<file path="config.mk">
export PLATFORM = ihp-sg13g2
export DESIGN_NAME = write_check_sequencer_flat
export DESIGN_NICKNAME = d
export VERILOG_FILES = /design/src/rtl/write_check_sequencer_pkg.sv /design/src/rtl/write_check_sequencer_if.sv /design/src/rtl/write_check_sequencer_stall_timer.sv /design/src/rtl/write_check_sequencer.sv /design/src/flat_wrapper.sv
export SDC_FILE = /design/constraint.sdc
export NUM_CORES = 1
export LEC_CHECK = 0
export BUFFER_PORTS_ARGS = -buffer_cell sg13g2_buf_2
export CAP_MARGIN = 5
export CORE_MARGIN = 35
export CORE_UTILIZATION = 50
export DETAILED_ROUTE_END_ITERATION = 6
export HOLD_SLACK_MARGIN = 0.02
export PLACE_DENSITY = 0.74
export REMOVE_ABC_BUFFERS = 1
export SLEW_MARGIN = 0
export SYNTH_ARGS = -nofsm -noshare
export SYNTH_HDL_FRONTEND = slang
export SYNTH_SLANG_ARGS = --single-unit
</file>
<file path="constraint.sdc">
create_clock -name clk -period 2 [get_ports clk]
set_clock_uncertainty 0.15 [all_clocks]
set_input_delay 0.4 -clock clk [delete_from_list [all_inputs] [get_ports clk]]
set_output_delay 0.4 -clock clk [all_outputs]
set_load 0.02 [all_outputs]
</file>
<file path="src/rtl/write_check_sequencer_pkg.sv">
// Shared types and defaults for the write-path check sequencer.
package write_check_sequencer_pkg;

  localparam int DEF_DATA_WIDTH  = 64;
  localparam int DEF_COUNT_WIDTH = 32;
  localparam int DEF_STALL_LIMIT = 1048576;

  typedef enum logic [2:0] {
    ST_IDLE  = 3'd0,
    ST_CLEAR = 3'd1,
    ST_RUN   = 3'd2,
    ST_DRAIN = 3'd3,
    ST_DONE  = 3'd4
  } state_t;

endpackage

</file>
<file path="src/rtl/write_check_sequencer_if.sv">
// FIFO-side and checker-side signals of the sequencer; master is the sequencer.
interface write_check_sequencer_if
  import write_check_sequencer_pkg::*;
#(
  parameter int DATA_WIDTH = DEF_DATA_WIDTH
);

  logic                  fifo_empty;
  logic [DATA_WIDTH-1:0] fifo_dout;
  logic                  fifo_rd_en;
  logic [DATA_WIDTH-1:0] data_to_check;
  logic                  check_for_errors;
  logic                  enable_pattern;
  logic                  reset_pattern;
  logic                  reset_err_counter;

  modport master (
    input  fifo_empty, fifo_dout,
    output fifo_rd_en, data_to_check, check_for_errors,
           enable_pattern, reset_pattern, reset_err_counter
  );

  modport slave (
    output fifo_empty, fifo_dout,
    input  fifo_rd_en, data_to_check, check_for_errors,
           enable_pattern, reset_pattern, reset_err_counter
  );

endinterface

</file>
<file path="src/rtl/write_check_sequencer_stall_timer.sv">
// Counts consecutive enabled cycles; raises a sticky flag on the STALL_LIMIT-th one.
module write_check_sequencer_stall_timer
  import write_check_sequencer_pkg::*;
#(
  parameter int STALL_LIMIT = DEF_STALL_LIMIT
) (
  input  logic clk,
  input  logic reset_n,
  input  logic count_en,
  input  logic clear,
  output logic stall_flag
);

  generate
    if (STALL_LIMIT == 0) begin : g_off
      assign stall_flag = 1'b0;
    end else begin : g_on
      localparam int CW = (STALL_LIMIT > 1) ? $clog2(STALL_LIMIT) : 1;
      localparam logic [CW-1:0] LAST = CW'(STALL_LIMIT - 1);

      logic [CW-1:0] cnt_reg;
      logic          flag_reg;

      // Counter saturates at LAST so the flag stays meaningful on long stalls.
      always_ff @(posedge clk or negedge reset_n) begin
        if (!reset_n) begin
          cnt_reg  <= '0;
          flag_reg <= 1'b0;
        end else begin
          if (clear || !count_en)
            cnt_reg <= '0;
          else if (cnt_reg != LAST)
            cnt_reg <= cnt_reg + 1'b1;

          if (clear)
            flag_reg <= 1'b0;
          else if (count_en && cnt_reg == LAST)
            flag_reg <= 1'b1;
        end
      end

      assign stall_flag = flag_reg;
    end
  endgenerate

endmodule

</file>
<file path="src/rtl/write_check_sequencer.sv">
// Drains pipe-in FIFO words into the error checker with a fixed 2-cycle read-to-check latency.
module write_check_sequencer
  import write_check_sequencer_pkg::*;
#(
  parameter int DATA_WIDTH  = DEF_DATA_WIDTH,
  parameter int COUNT_WIDTH = DEF_COUNT_WIDTH,
  parameter int STALL_LIMIT = DEF_STALL_LIMIT
) (
  input  logic                   clk,
  input  logic                   reset_n,
  input  logic                   start,
  input  logic                   abort,
  input  logic [COUNT_WIDTH-1:0] transfer_len,
  output logic [COUNT_WIDTH-1:0] word_count,
  output logic                   busy,
  output logic                   done,
  output logic                   stall_timeout,
  write_check_sequencer_if.master bus
);

  state_t                 state_reg, state_next;
  logic [COUNT_WIDTH-1:0] len_q_reg;
  logic [COUNT_WIDTH-1:0] reads_issued_reg;
  logic [COUNT_WIDTH-1:0] word_count_reg;
  logic [DATA_WIDTH-1:0]  data_reg;
  logic                   rd_valid_reg;
  logic                   check_reg;
  logic                   rd_en;
  logic                   clear_pulse;
  logic                   reads_pending;
  logic                   start_accept;

  assign reads_pending = reads_issued_reg < len_q_reg;
  assign start_accept  = start && !abort &&
                         (state_reg == ST_IDLE || state_reg == ST_DONE);

  always_ff @(posedge clk or negedge reset_n) begin
    if (!reset_n)
      state_reg <= ST_IDLE;
    else
      state_reg <= state_next;
  end

  always_comb begin
    state_next  = state_reg;
    rd_en       = 1'b0;
    clear_pulse = 1'b0;
    busy        = 1'b0;
    done        = 1'b0;
    case (state_reg)
      ST_IDLE:  if (start) state_next = ST_CLEAR;
      ST_CLEAR: begin
        clear_pulse = 1'b1;
        busy        = 1'b1;
        state_next  = (len_q_reg == '0) ? ST_DONE : ST_RUN;
      end
      ST_RUN: begin
        busy  = 1'b1;
        rd_en = !bus.fifo_empty && reads_pending;
        if (reads_issued_reg == len_q_reg) state_next = ST_DRAIN;
      end
      ST_DRAIN: begin
        busy = 1'b1;
        if (word_count_reg == len_q_reg) state_next = ST_DONE;
      end
      ST_DONE: begin
        done = 1'b1;
        if (start) state_next = ST_CLEAR;
      end
      default:  state_next = ST_IDLE;
    endcase
    // Abort overrides everything, including a start in the same cycle.
    if (abort) begin
      state_next = ST_IDLE;
      rd_en      = 1'b0;
    end
  end

  // Counters are zeroed on the accepted start so they already read 0 during CLEAR.
  always_ff @(posedge clk or negedge reset_n) begin
    if (!reset_n) begin
      len_q_reg        <= '0;
      reads_issued_reg <= '0;
      word_count_reg   <= '0;
      data_reg         <= '0;
      rd_valid_reg     <= 1'b0;
      check_reg        <= 1'b0;
    end else begin
      if (start_accept) begin
        len_q_reg        <= transfer_len;
        reads_issued_reg <= '0;
      end else if (rd_en) begin
        reads_issued_reg <= reads_issued_reg + 1'b1;
      end

      if (abort || start_accept) begin
        rd_valid_reg <= 1'b0;
        check_reg    <= 1'b0;
        if (start_accept) word_count_reg <= '0;
      end else begin
        rd_valid_reg <= rd_en;
        check_reg    <= rd_valid_reg;
        if (rd_valid_reg) begin
          data_reg       <= bus.fifo_dout;
          word_count_reg <= word_count_reg + 1'b1;
        end
      end
    end
  end

  write_check_sequencer_stall_timer #(
    .STALL_LIMIT (STALL_LIMIT)
  ) u_stall_timer (
    .clk        (clk),
    .reset_n    (reset_n),
    .count_en   (state_reg == ST_RUN && bus.fifo_empty && reads_pending),
    .clear      (start_accept || abort),
    .stall_flag (stall_timeout)
  );

  assign bus.fifo_rd_en        = rd_en;
  assign bus.data_to_check     = data_reg;
  assign bus.check_for_errors  = check_reg;
  assign bus.enable_pattern    = check_reg;
  assign bus.reset_pattern     = clear_pulse;
  assign bus.reset_err_counter = clear_pulse;
  assign word_count            = word_count_reg;

endmodule

</file>
<file path="src/flat_wrapper.sv">
// flat-port wrapper written by rule: the top's interface ports become plain ports
module write_check_sequencer_flat import write_check_sequencer_pkg::*;
#(
  parameter int DATA_WIDTH  = DEF_DATA_WIDTH,
  parameter int COUNT_WIDTH = DEF_COUNT_WIDTH,
  parameter int STALL_LIMIT = DEF_STALL_LIMIT
)
  (clk, reset_n, start, abort, transfer_len, word_count, busy, done, stall_timeout, bus_fifo_empty, bus_fifo_dout, bus_fifo_rd_en, bus_data_to_check, bus_check_for_errors, bus_enable_pattern, bus_reset_pattern, bus_reset_err_counter);
  write_check_sequencer_if #(.DATA_WIDTH(DATA_WIDTH)) bus_i ();
  input  logic clk;
  input  logic reset_n;
  input  logic start;
  input  logic abort;
  input  logic [COUNT_WIDTH-1:0] transfer_len;
  output logic [COUNT_WIDTH-1:0] word_count;
  output logic busy;
  output logic done;
  output logic stall_timeout;
  input wire logic [$bits(bus_i.fifo_empty)-1:0] bus_fifo_empty;
  input wire logic [$bits(bus_i.fifo_dout)-1:0] bus_fifo_dout;
  output wire logic [$bits(bus_i.fifo_rd_en)-1:0] bus_fifo_rd_en;
  output wire logic [$bits(bus_i.data_to_check)-1:0] bus_data_to_check;
  output wire logic [$bits(bus_i.check_for_errors)-1:0] bus_check_for_errors;
  output wire logic [$bits(bus_i.enable_pattern)-1:0] bus_enable_pattern;
  output wire logic [$bits(bus_i.reset_pattern)-1:0] bus_reset_pattern;
  output wire logic [$bits(bus_i.reset_err_counter)-1:0] bus_reset_err_counter;
  assign bus_i.fifo_empty = bus_fifo_empty;
  assign bus_i.fifo_dout = bus_fifo_dout;
  assign bus_fifo_rd_en = bus_i.fifo_rd_en;
  assign bus_data_to_check = bus_i.data_to_check;
  assign bus_check_for_errors = bus_i.check_for_errors;
  assign bus_enable_pattern = bus_i.enable_pattern;
  assign bus_reset_pattern = bus_i.reset_pattern;
  assign bus_reset_err_counter = bus_i.reset_err_counter;
  write_check_sequencer #(.DATA_WIDTH(DATA_WIDTH), .COUNT_WIDTH(COUNT_WIDTH), .STALL_LIMIT(STALL_LIMIT)) u_core (.clk(clk), .reset_n(reset_n), .start(start), .abort(abort), .transfer_len(transfer_len), .word_count(word_count), .busy(busy), .done(done), .stall_timeout(stall_timeout), .bus(bus_i));
endmodule
</file>
==> results of run 1 <==
[layer usage]
metal / global-route usage [%] / vias to the layer above
Metal5: 0 / -
Metal3: 14.7 / 252
Metal1: - / 4300
Metal2: 19.3 / 3996
Metal4: 0.271 / 2
[through the flow]
stage | utilization, % | setup WS (ns) | hold slack [ns] | instances
final | 63.0 | -0.286 | 0.0523 | 1345
after floorplan | - | -2.00 | 0.130 | 908
after CTS | 62.3 | -0.282 | 0.0337 | 1330
after global routing | 63.0 | -0.393 | 0.0270 | 1345
after global placement | 57.7 | 0.106 | 0.145 | 1269
after detailed placement | 57.7 | -0.144 | 0.149 | 1271
[power groups by stage]
stage | Combinational, W | Clock, W | Sequential, W
floorplan | 0.00134 | 0 | 0.00715
global placement | 0.00304 | 0 | 0.00682
detailed placement | 0.00306 | 0 | 0.00685
CTS | 0.00311 | 0.00359 | 0.00683
global route | 0.00336 | 0.00375 | 0.00693
finish | 0.00314 | 0.00357 | 0.00686
[final timing paths]
check                           slack (ns)                                                end                                              start
worst max-delay path                 -0.29                                     bus_fifo_rd_en                   u_core.len_q_reg[16]$_DFFE_PN0P_
worst min-delay path                  0.05                    u_core.state_reg[1]$_DFFE_PN0P_                                              abort
worst max register to register        0.05            u_core.reads_issued_reg[22]$_DFFE_PN0P_            u_core.reads_issued_reg[10]$_DFFE_PN0P_
worst min register to register        0.16  u_core.u_stall_timer.g_on.cnt_reg[19]$_DFFE_PN0P_  u_core.u_stall_timer.g_on.cnt_reg[19]$_DFFE_PN0P_
max in group asynchronous             0.98   u_core.u_stall_timer.g_on.cnt_reg[6]$_DFFE_PN0P_                                            reset_n
min in group asynchronous             0.24                  u_core.word_count[31]$_DFFE_PN0P_                                            reset_n
[worst max-delay path, stage by stage, from the launching register on]
cell and delay [ns]:
dfrbpq_2 0.19, nor2b_1 0.09, nor4_2 0.13, nand4_1 0.19, nor4_2 0.17, and4_1 0.21
a221oi_1 0.08, buf_2 0.11, and2_2 0.10, buf_4 0.09
[logic make-up after synthesis]
family | share of synthesized area, %
simple gates | 19.6
flops | 51.1
compound gates | 7.86
buf+inv | 6.17
mux | 9.97
xor+xnor | 5.29
[layout make-up]
| class | count | area share, % |
|---|---|---|
| clock buffers | 49 | 6.83 |
| clock inverters | 6 | 0.148 |
| inverters | 46 | 1.16 |
| multi-input cells | 676 | 35.1 |
| flip-flops and latches | 186 | 41.5 |
| repair buffers | 382 | 15.3 |
[synth_stat cells, types with 20 or more instances]
master and number:
dfrbpq_1 186, mux2_1 98, nor2_1 64, o21ai_1 60
nand2_1 52, nand3_1 52, nand4_1 51, buf_1 47
inv_1 44, xnor2_1 43, a21oi_1 42, nand2b_1 38
nor2b_1 25, nor3_1 24, a21o_1 23, xor2_1 22
nor4_1 20
[cell usage in the layout (no fill, tap or decap), types with 5 or more instances in the layout]
cell type and n:
a21o_1 23, a21oi_1 40, a221oi_1 9, a22oi_1 5, and2_1 15, and4_1 6
buf_1 139, buf_16 16, buf_2 227, buf_4 8, buf_8 41, dfrbpq_1 171
dfrbpq_2 15, inv_1 49, mux2_1 98, nand2_1 52, nand2b_1 38, nand3_1 52
nand4_1 51, nor2_1 64, nor2b_1 23, nor3_1 20, nor3_2 8, nor4_1 15
nor4_2 10, o21ai_1 60, xnor2_1 43, xor2_1 22
[what timing repair did]
action                     4_1_cts  5_1_grt
pin swaps                        7       18
resized for setup                8       38
setup buffers                    4       16
setup endpoints to repair        7       51
==> impl_metrics.ini, run 1 <==
[detailed_routing]
final_antenna_net_count = 0
maxUsedRoutingLayer = Metal5
first_iter_violations = 495
wl_metal4_mm = 1.65
vias = 8550
drt-vias-per-instance = 6.36
finalWirelength_mm = 44.9
metal2_length_mm = 21.3
drtPass1Iterations = 5
post-route-drc-count = 0
wl_metal3_mm = 21.9
wl_per_cell_um = 33.4

[sta]
hold_violations = 0
period_needed_ns = 2.29
setup_viol = 1
fin_setup_tns_ns = -0.286
max_freq_mhz = 437
tightest_slew_ns = 0.288
slew-limit-headroom_pct = 88.5
period_share_pct = 114
drv_fanout = 1
rsz0062_at_grt = true
drv_slew = 0
fin_ws_ns = -0.286

[logic_synthesis]
yosysTopAreaCell = dfrbpq_1
avgSynthCellArea_um2 = 18.0
synth.distinct_cells = 34
synth_top_area_share_pct = 51.1
synth.area.top_cells = dfrbpq_1 (51%), mux2_1 (10%), xnor2_1 (3.5%)
synth_ff_type = dfrbpq_1
yosysSeqAreaShare_pct = 51.1
ys.warnings.count = 1
synthesis.area_um2 = 17800
synthCells = 990
synth-seq-cells = 186

[grt]
antenna_found_initial = 0
grt_max_degree = 17
grt_pass1_vias = 8460
grt_use_total_pct = 8.44
grt-ovfl-total = 0
grt_pass1_wl_mm = 63.8

[clocking]
cts_buffers = 49
clk_pin_slew_worst_paths_ns = 0.03
clock_latency_ns = 0.37
clockRootBuffer = buf_8
holdBufCountCts = 0
htree_levels = 5
clock-sinks = 186
clock_path_buffers = 3
cts_tree = built

[worst_hold_path]
whs_path_depth = 2
min_path_type = in2reg

[placement]
dpl_cell_area_um2 = 20200
io_buffers = 204
hpwl_mm = 35.9
place_congestion = 0.626

[setup_path]
critical_path_peak_fanout = 3
cp_data_arrival_time_ns = 1.74
rr_worst_depth = 10
required_ns = 1.45
crit_path_start_kind = flop
endpoint_kind = output pin
critPathKind = reg2out

[power_and_ir_drop]
p_int_w = 0.0102
peakVddDrop_v = 0.0608
p_total_w = 0.0136
powerDensity_nw_per_um2 = 616
power_switching_w = 0.00336
pwr-share-comb_pct = 23.2
p_leak_nw = 957
seqPwrFrac_pct = 50.5
pwr-share-clk_pct = 26.3
switching_share_pct = 24.7

[layout]
syn_to_final_growth_pct = 23.5
seqCellArea_um2 = 9140
largest_register_ffs = 64
drive_gt1_share_pct = 24.9
fill_cells = 1708
multi_input_area_um2 = 7720
antenna_cells = 0
fin_area_um2 = 22000
fin_nets = 1442

[run]
cap_viol_max_count = 0

[floorplan]
chipWidth_um = 259
num_rows = 49
nWellTaps = 0
start_util_pct = 51.0
die-height_um = 259
core_area_um2 = 34900
die-area_um2 = 67000
io_pins = 205

[run_status]
status = finished, violations left
failed_checks = fanout limit, setup timing
(Power assumes the default switching activity.)
==> inputs of run 2 (changes only) <==
--- a/config.mk
+++ b/config.mk
@@ -13,6 +13,7 @@
 export HOLD_SLACK_MARGIN = 0.02
 export PLACE_DENSITY = 0.74
 export REMOVE_ABC_BUFFERS = 1
+export SETUP_SLACK_MARGIN = 0.02
 export SLEW_MARGIN = 0
 export SYNTH_ARGS = -nofsm -noshare
 export SYNTH_HDL_FRONTEND = slang
==> impl_metrics.ini, run 2 (same netlist as run 1, synthesis figures left out) <==
[layout]
final_core_util_pct = 63.1
antenna_cells = 0
drive_gt1_share_pct = 25.1
syn_to_final_growth_pct = 23.6
fin_nets = 1442
fin_area_um2 = 22000
final_common_cell = buf_2
finalNonFillerCells = 1345
final_cell_mix = buf_2 (228), dfrbpq_1 (171), buf_1 (138)
largest_register_ffs = 64

[worst_hold_path]
min_path_type = in2reg

[grt]
antenna_found_initial = 0
grt_max_degree = 17
grt_pass1_vias = 8460
grt-ovfl-total = 0
grt_use_total_pct = 8.44
grt_pass1_wl_mm = 63.8

[sta]
tightest_slew_ns = 0.283
fin_setup_tns_ns = -0.292
fin_ws_ns = -0.292
slew-limit-headroom_pct = 88.7
drv_slew = 0
period_share_pct = 115
period_needed_ns = 2.29
rsz0062_at_grt = true
hold_violations = 0
setup_viol = 1
max_freq_mhz = 436
drv_fanout = 1

[floorplan]
start_util_pct = 51.0
io_pins = 205
die-area_um2 = 67000
die-height_um = 259
num_rows = 49
chipWidth_um = 259
core_area_um2 = 34900
nWellTaps = 0

[clocking]
clock_path_buffers = 3
clock-sinks = 186
clk_pin_slew_worst_paths_ns = 0.03
cts_buffers = 49
holdBufCountCts = 0
clockRootBuffer = buf_8
clock_latency_ns = 0.37
htree_levels = 5
cts_tree = built

[power_and_ir_drop]
pwr-share-clk_pct = 26.3
power_switching_w = 0.00336
seqPwrFrac_pct = 50.5
pwr-share-comb_pct = 23.2
peakVddDrop_v = 0.0607
p_int_w = 0.0102
switching_share_pct = 24.8
p_leak_nw = 956
p_total_w = 0.0136
powerDensity_nw_per_um2 = 616

[run]
cap_viol_max_count = 0

[detailed_routing]
vias = 8596
finalWirelength_mm = 44.9
drt-vias-per-instance = 6.39
final_antenna_net_count = 0
wl_per_cell_um = 33.4
drtPass1Iterations = 5
post-route-drc-count = 0
first_iter_violations = 477

[run_status]
failed_checks = fanout limit, setup timing
status = finished, violations left

[setup_path]
endpoint_kind = output pin
critPathKind = reg2out
required_ns = 1.45
critical_path_peak_fanout = 5
crit_path_start_kind = flop
cp_data_arrival_time_ns = 1.74

[placement]
place_inst = 1271
io_buffers = 204
hpwl_mm = 35.9
place_congestion = 0.626
dpl_cell_area_um2 = 20200
## run 2: metrics by stage
stage          hold slack, ns  setup WS [ns]
3_5_place_dp            0.149         -0.144
5_1_grt                0.0270         -0.393
3_3_place_gp            0.145          0.106
2_1_floorplan           0.130          -2.00
6_report               0.0531         -0.292
4_1_cts                0.0337         -0.282
## run 2: area by class of cell
class | count | area [µm²]
fillers | 1709 | 12900
clock buffers | 49 | 1500
flip-flops and latches | 186 | 9140
clock inverters | 6 | 32.7
multi-input cells | 676 | 7730
inverters | 46 | 256
repair buffers | 382 | 3370
## run 2: path summary, 6_finish.rpt
check                                                                   from                                                 to  slack [ns]  depth (start not counted)
hold reg to reg            u_core.u_stall_timer.g_on.cnt_reg[19]$_DFFE_PN0P_  u_core.u_stall_timer.g_on.cnt_reg[19]$_DFFE_PN0P_        0.16                          2
min in group asynchronous                                            reset_n                  u_core.word_count[31]$_DFFE_PN0P_        0.23                          2
setup / recovery                      u_core.reads_issued_reg[9]$_DFFE_PN0P_                                     bus_fifo_rd_en       -0.29                          9
max in group asynchronous                                            reset_n   u_core.u_stall_timer.g_on.cnt_reg[6]$_DFFE_PN0P_        0.99                          4
setup reg to reg                     u_core.reads_issued_reg[10]$_DFFE_PN0P_            u_core.reads_issued_reg[29]$_DFFE_PN0P_        0.06                         11
hold / removal                                                         abort                    u_core.state_reg[1]$_DFFE_PN0P_        0.05                          2
## run 2: metal layers
metal	routed length, µm	global-route usage (%)	share of wire, %
Metal5	16	0	0.036
Metal4	1790	0.271	4.0
Metal3	21900	14.7	49
Metal2	21200	19.3	47
## run 2: power groups by stage
stage	clock [W]	sequential, W	combinational, W
floorplan	0	0.00715	0.00134
global placement	0	0.00682	0.00304
detailed placement	0	0.00685	0.00306
CTS	0.00359	0.00683	0.00311
global route	0.00375	0.00693	0.00336
finish	0.00357	0.00686	0.00315
## run 2: what timing repair did
item / in CTS / in global routing
setup buffers: 4 / 16
endpoints found under the hold margin: 0 / 0
pin swaps: 7 / 19
endpoints found under the setup margin: 8 / 54
gates resized for setup: 8 / 40
## run 2: worst max-delay path: stages, from the launching register on
cell and delay [ns]:
dfrbpq_1 0.20, nand2b_1 0.11, nand4_1 0.07, nand4_1 0.13
a221oi_1 0.23, o21ai_1 0.10, a221oi_1 0.17, buf_2 0.13
and2_2 0.13, buf_4 0.11
==> inputs of run 3 (changes only) <==
--- a/config.mk
+++ b/config.mk
@@ -9,6 +9,8 @@
 export CAP_MARGIN = 5
 export CORE_MARGIN = 35
 export CORE_UTILIZATION = 50
+export CTS_BUF_LIST = sg13g2_buf_8
+export CTS_CLUSTER_SIZE = 6
 export DETAILED_ROUTE_END_ITERATION = 6
 export HOLD_SLACK_MARGIN = 0.02
 export PLACE_DENSITY = 0.74
==> impl_metrics.ini, run 3 (same netlist as run 1, synthesis figures left out) <==
[sta]
max_freq_mhz = 455
fin_ws_ns = -0.198
rsz0062_at_grt = true
tightest_slew_ns = 0.301
drv_slew = 0
period_needed_ns = 2.20
fin_hold_ws_ns = 0.116
hold_violations = 0
drv_fanout = 1
fin_setup_tns_ns = -0.198
slew-limit-headroom_pct = 88.0
period_share_pct = 110
setup_viol = 1

[grt]
antenna_found_initial = 0
grt_pass1_wl_mm = 63.4
grt_use_total_pct = 8.39
grt-ovfl-total = 0
grt_max_degree = 17
grt_pass1_vias = 8490

[floorplan]
io_pins = 205
die-height_um = 259
chipWidth_um = 259
start_util_pct = 51.0
die-area_um2 = 67000
num_rows = 49
nWellTaps = 0
core_area_um2 = 34900

[detailed_routing]
post-route-drc-count = 0
final_antenna_net_count = 0
metal2_length_mm = 21.0
wl_metal4_mm = 1.55
wl_per_cell_um = 33.0
first_iter_violations = 465
finalWirelength_mm = 44.5
drt-vias-per-instance = 6.35
vias = 8578
drtPass1Iterations = 4
wl_metal3_mm = 21.9

[setup_path]
worstSetupEndpoint = bus_fifo_rd_en
path_cells = nor2b_2 -> nor4_2 -> nand4_1 -> nor4_2 -> and4_1 -> a221oi_1 -> buf_2 -> and2_2 -> buf_8
crit_start = u_core.reads_issued_reg[17]$_DFFE_PN0P_
regToRegStartpoint = u_core.reads_issued_reg[10]$_DFFE_PN0P_
crit_path_start_kind = flop
critical-path-top-delay-family = simple AND/OR/NAND/NOR gates
critPathKind = reg2out
worst-path-stages = 9
required_ns = 1.45
endpoint_kind = output pin
cp_data_arrival_time_ns = 1.65
max_stage_delay_ns = 0.21
worstReg2RegEnd = u_core.reads_issued_reg[29]$_DFFE_PN0P_
r2r_slack_ns = 0.05
cp_slowest_cell = and4_1
path_common_cell = nor4_2
path_buf_inv = 2
rr_worst_depth = 11
critical_path_peak_fanout = 4

[clocking]
htree_levels = 5
clockRootBuffer = buf_8
cts_tree = built
clock_path_buffers = 3
cts_buffers = 49
holdBufCountCts = 0
clock_latency_ns = 0.31
clk_pin_slew_worst_paths_ns = 0.03
clock-sinks = 186

[layout]
drive_gt1_share_pct = 25.5
finalNonFillerCells = 1350
largest_register_ffs = 64
final_cell_mix = buf_2 (226), dfrbpq_1 (167), buf_1 (145)
syn_to_final_growth_pct = 22.1
antenna_cells = 0
fin_nets = 1447
final_common_cell = buf_2
final_core_util_pct = 62.3

[placement]
place_congestion = 0.626
dp_slack_ns = -0.144
io_buffers = 204
place_inst = 1271
hpwl_mm = 35.9

[run_status]
failed_checks = fanout limit, setup timing
status = finished, violations left

[power_and_ir_drop]
peakVddDrop_v = 0.0432
p_leak_nw = 960
powerDensity_nw_per_um2 = 592

[run]
cap_viol_max_count = 0

[worst_hold_path]
min_path_type = in2reg
==> run 3: report_power, final <==
group          switching (W)  internal, W
Sequential          0.000453      0.00640
Clock                0.00108      0.00180
Combinational        0.00171      0.00145
Total                0.00324      0.00965
==> run 3: worst min path at each step <==
stage / from / end / slack [ns] / depth (start not counted)
3_5_place_dp: u_core.u_stall_timer.g_on.cnt_reg[19]$_DFFE_PN0P_ / u_core.u_stall_timer.g_on.cnt_reg[19]$_DFFE_PN0P_ / 0.15 / 2
4_1_cts: abort / u_core.state_reg[1]$_DFFE_PN0P_ / 0.10 / 2
3_3_place_gp: u_core.u_stall_timer.g_on.cnt_reg[19]$_DFFE_PN0P_ / u_core.u_stall_timer.g_on.cnt_reg[19]$_DFFE_PN0P_ / 0.14 / 2
2_1_floorplan: u_core.u_stall_timer.g_on.cnt_reg[19]$_DFFE_PN0P_ / u_core.u_stall_timer.g_on.cnt_reg[19]$_DFFE_PN0P_ / 0.13 / 2
6_report: abort / u_core.state_reg[1]$_DFFE_PN0P_ / 0.12 / 2
5_1_grt: bus_fifo_dout[45] / u_core.bus.data_to_check[45]$_DFFE_PN0P_ / 0.11 / 2
==> run 3: timing repair <==
item                       CTS  global route
setup buffers                9            17
gates resized for setup      8            50
pin swaps                    7            29
gates cloned                 0             0
setup endpoints to repair   14            56
==> run 3: final cells by class <==
type                       count  area [µm²]
timing repair buffer         387        3430
clock inverter                 6        32.7
clock buffer                  49        1160
inverter                      46         256
multi-input combinational    676        7750
sequential                   186        9150
fill                        1750       13200
==> run 3: per-layer routing <==
layer / up-vias / part of all wire [%] / track usage [%]
Metal1: 4314 / - / -
Metal2: 4016 / 47 / 19.1
Metal3: 240 / 49 / 14.7
Metal4: 8 / 3.5 / 0.232
Metal5: - / 0.076 / 0
==> run 3: metrics by stage <==
| step | area [µm²] | power (W) |
|---|---|---|
| 2_1_floorplan | 17000 | 0.00849 |
| 3_3_place_gp | 20200 | 0.00986 |
| 3_5_place_dp | 20200 | 0.00991 |
| 4_1_cts | 21500 | 0.0128 |
| 5_1_grt | 21800 | 0.0134 |
| 6_report | 21800 | 0.0129 |
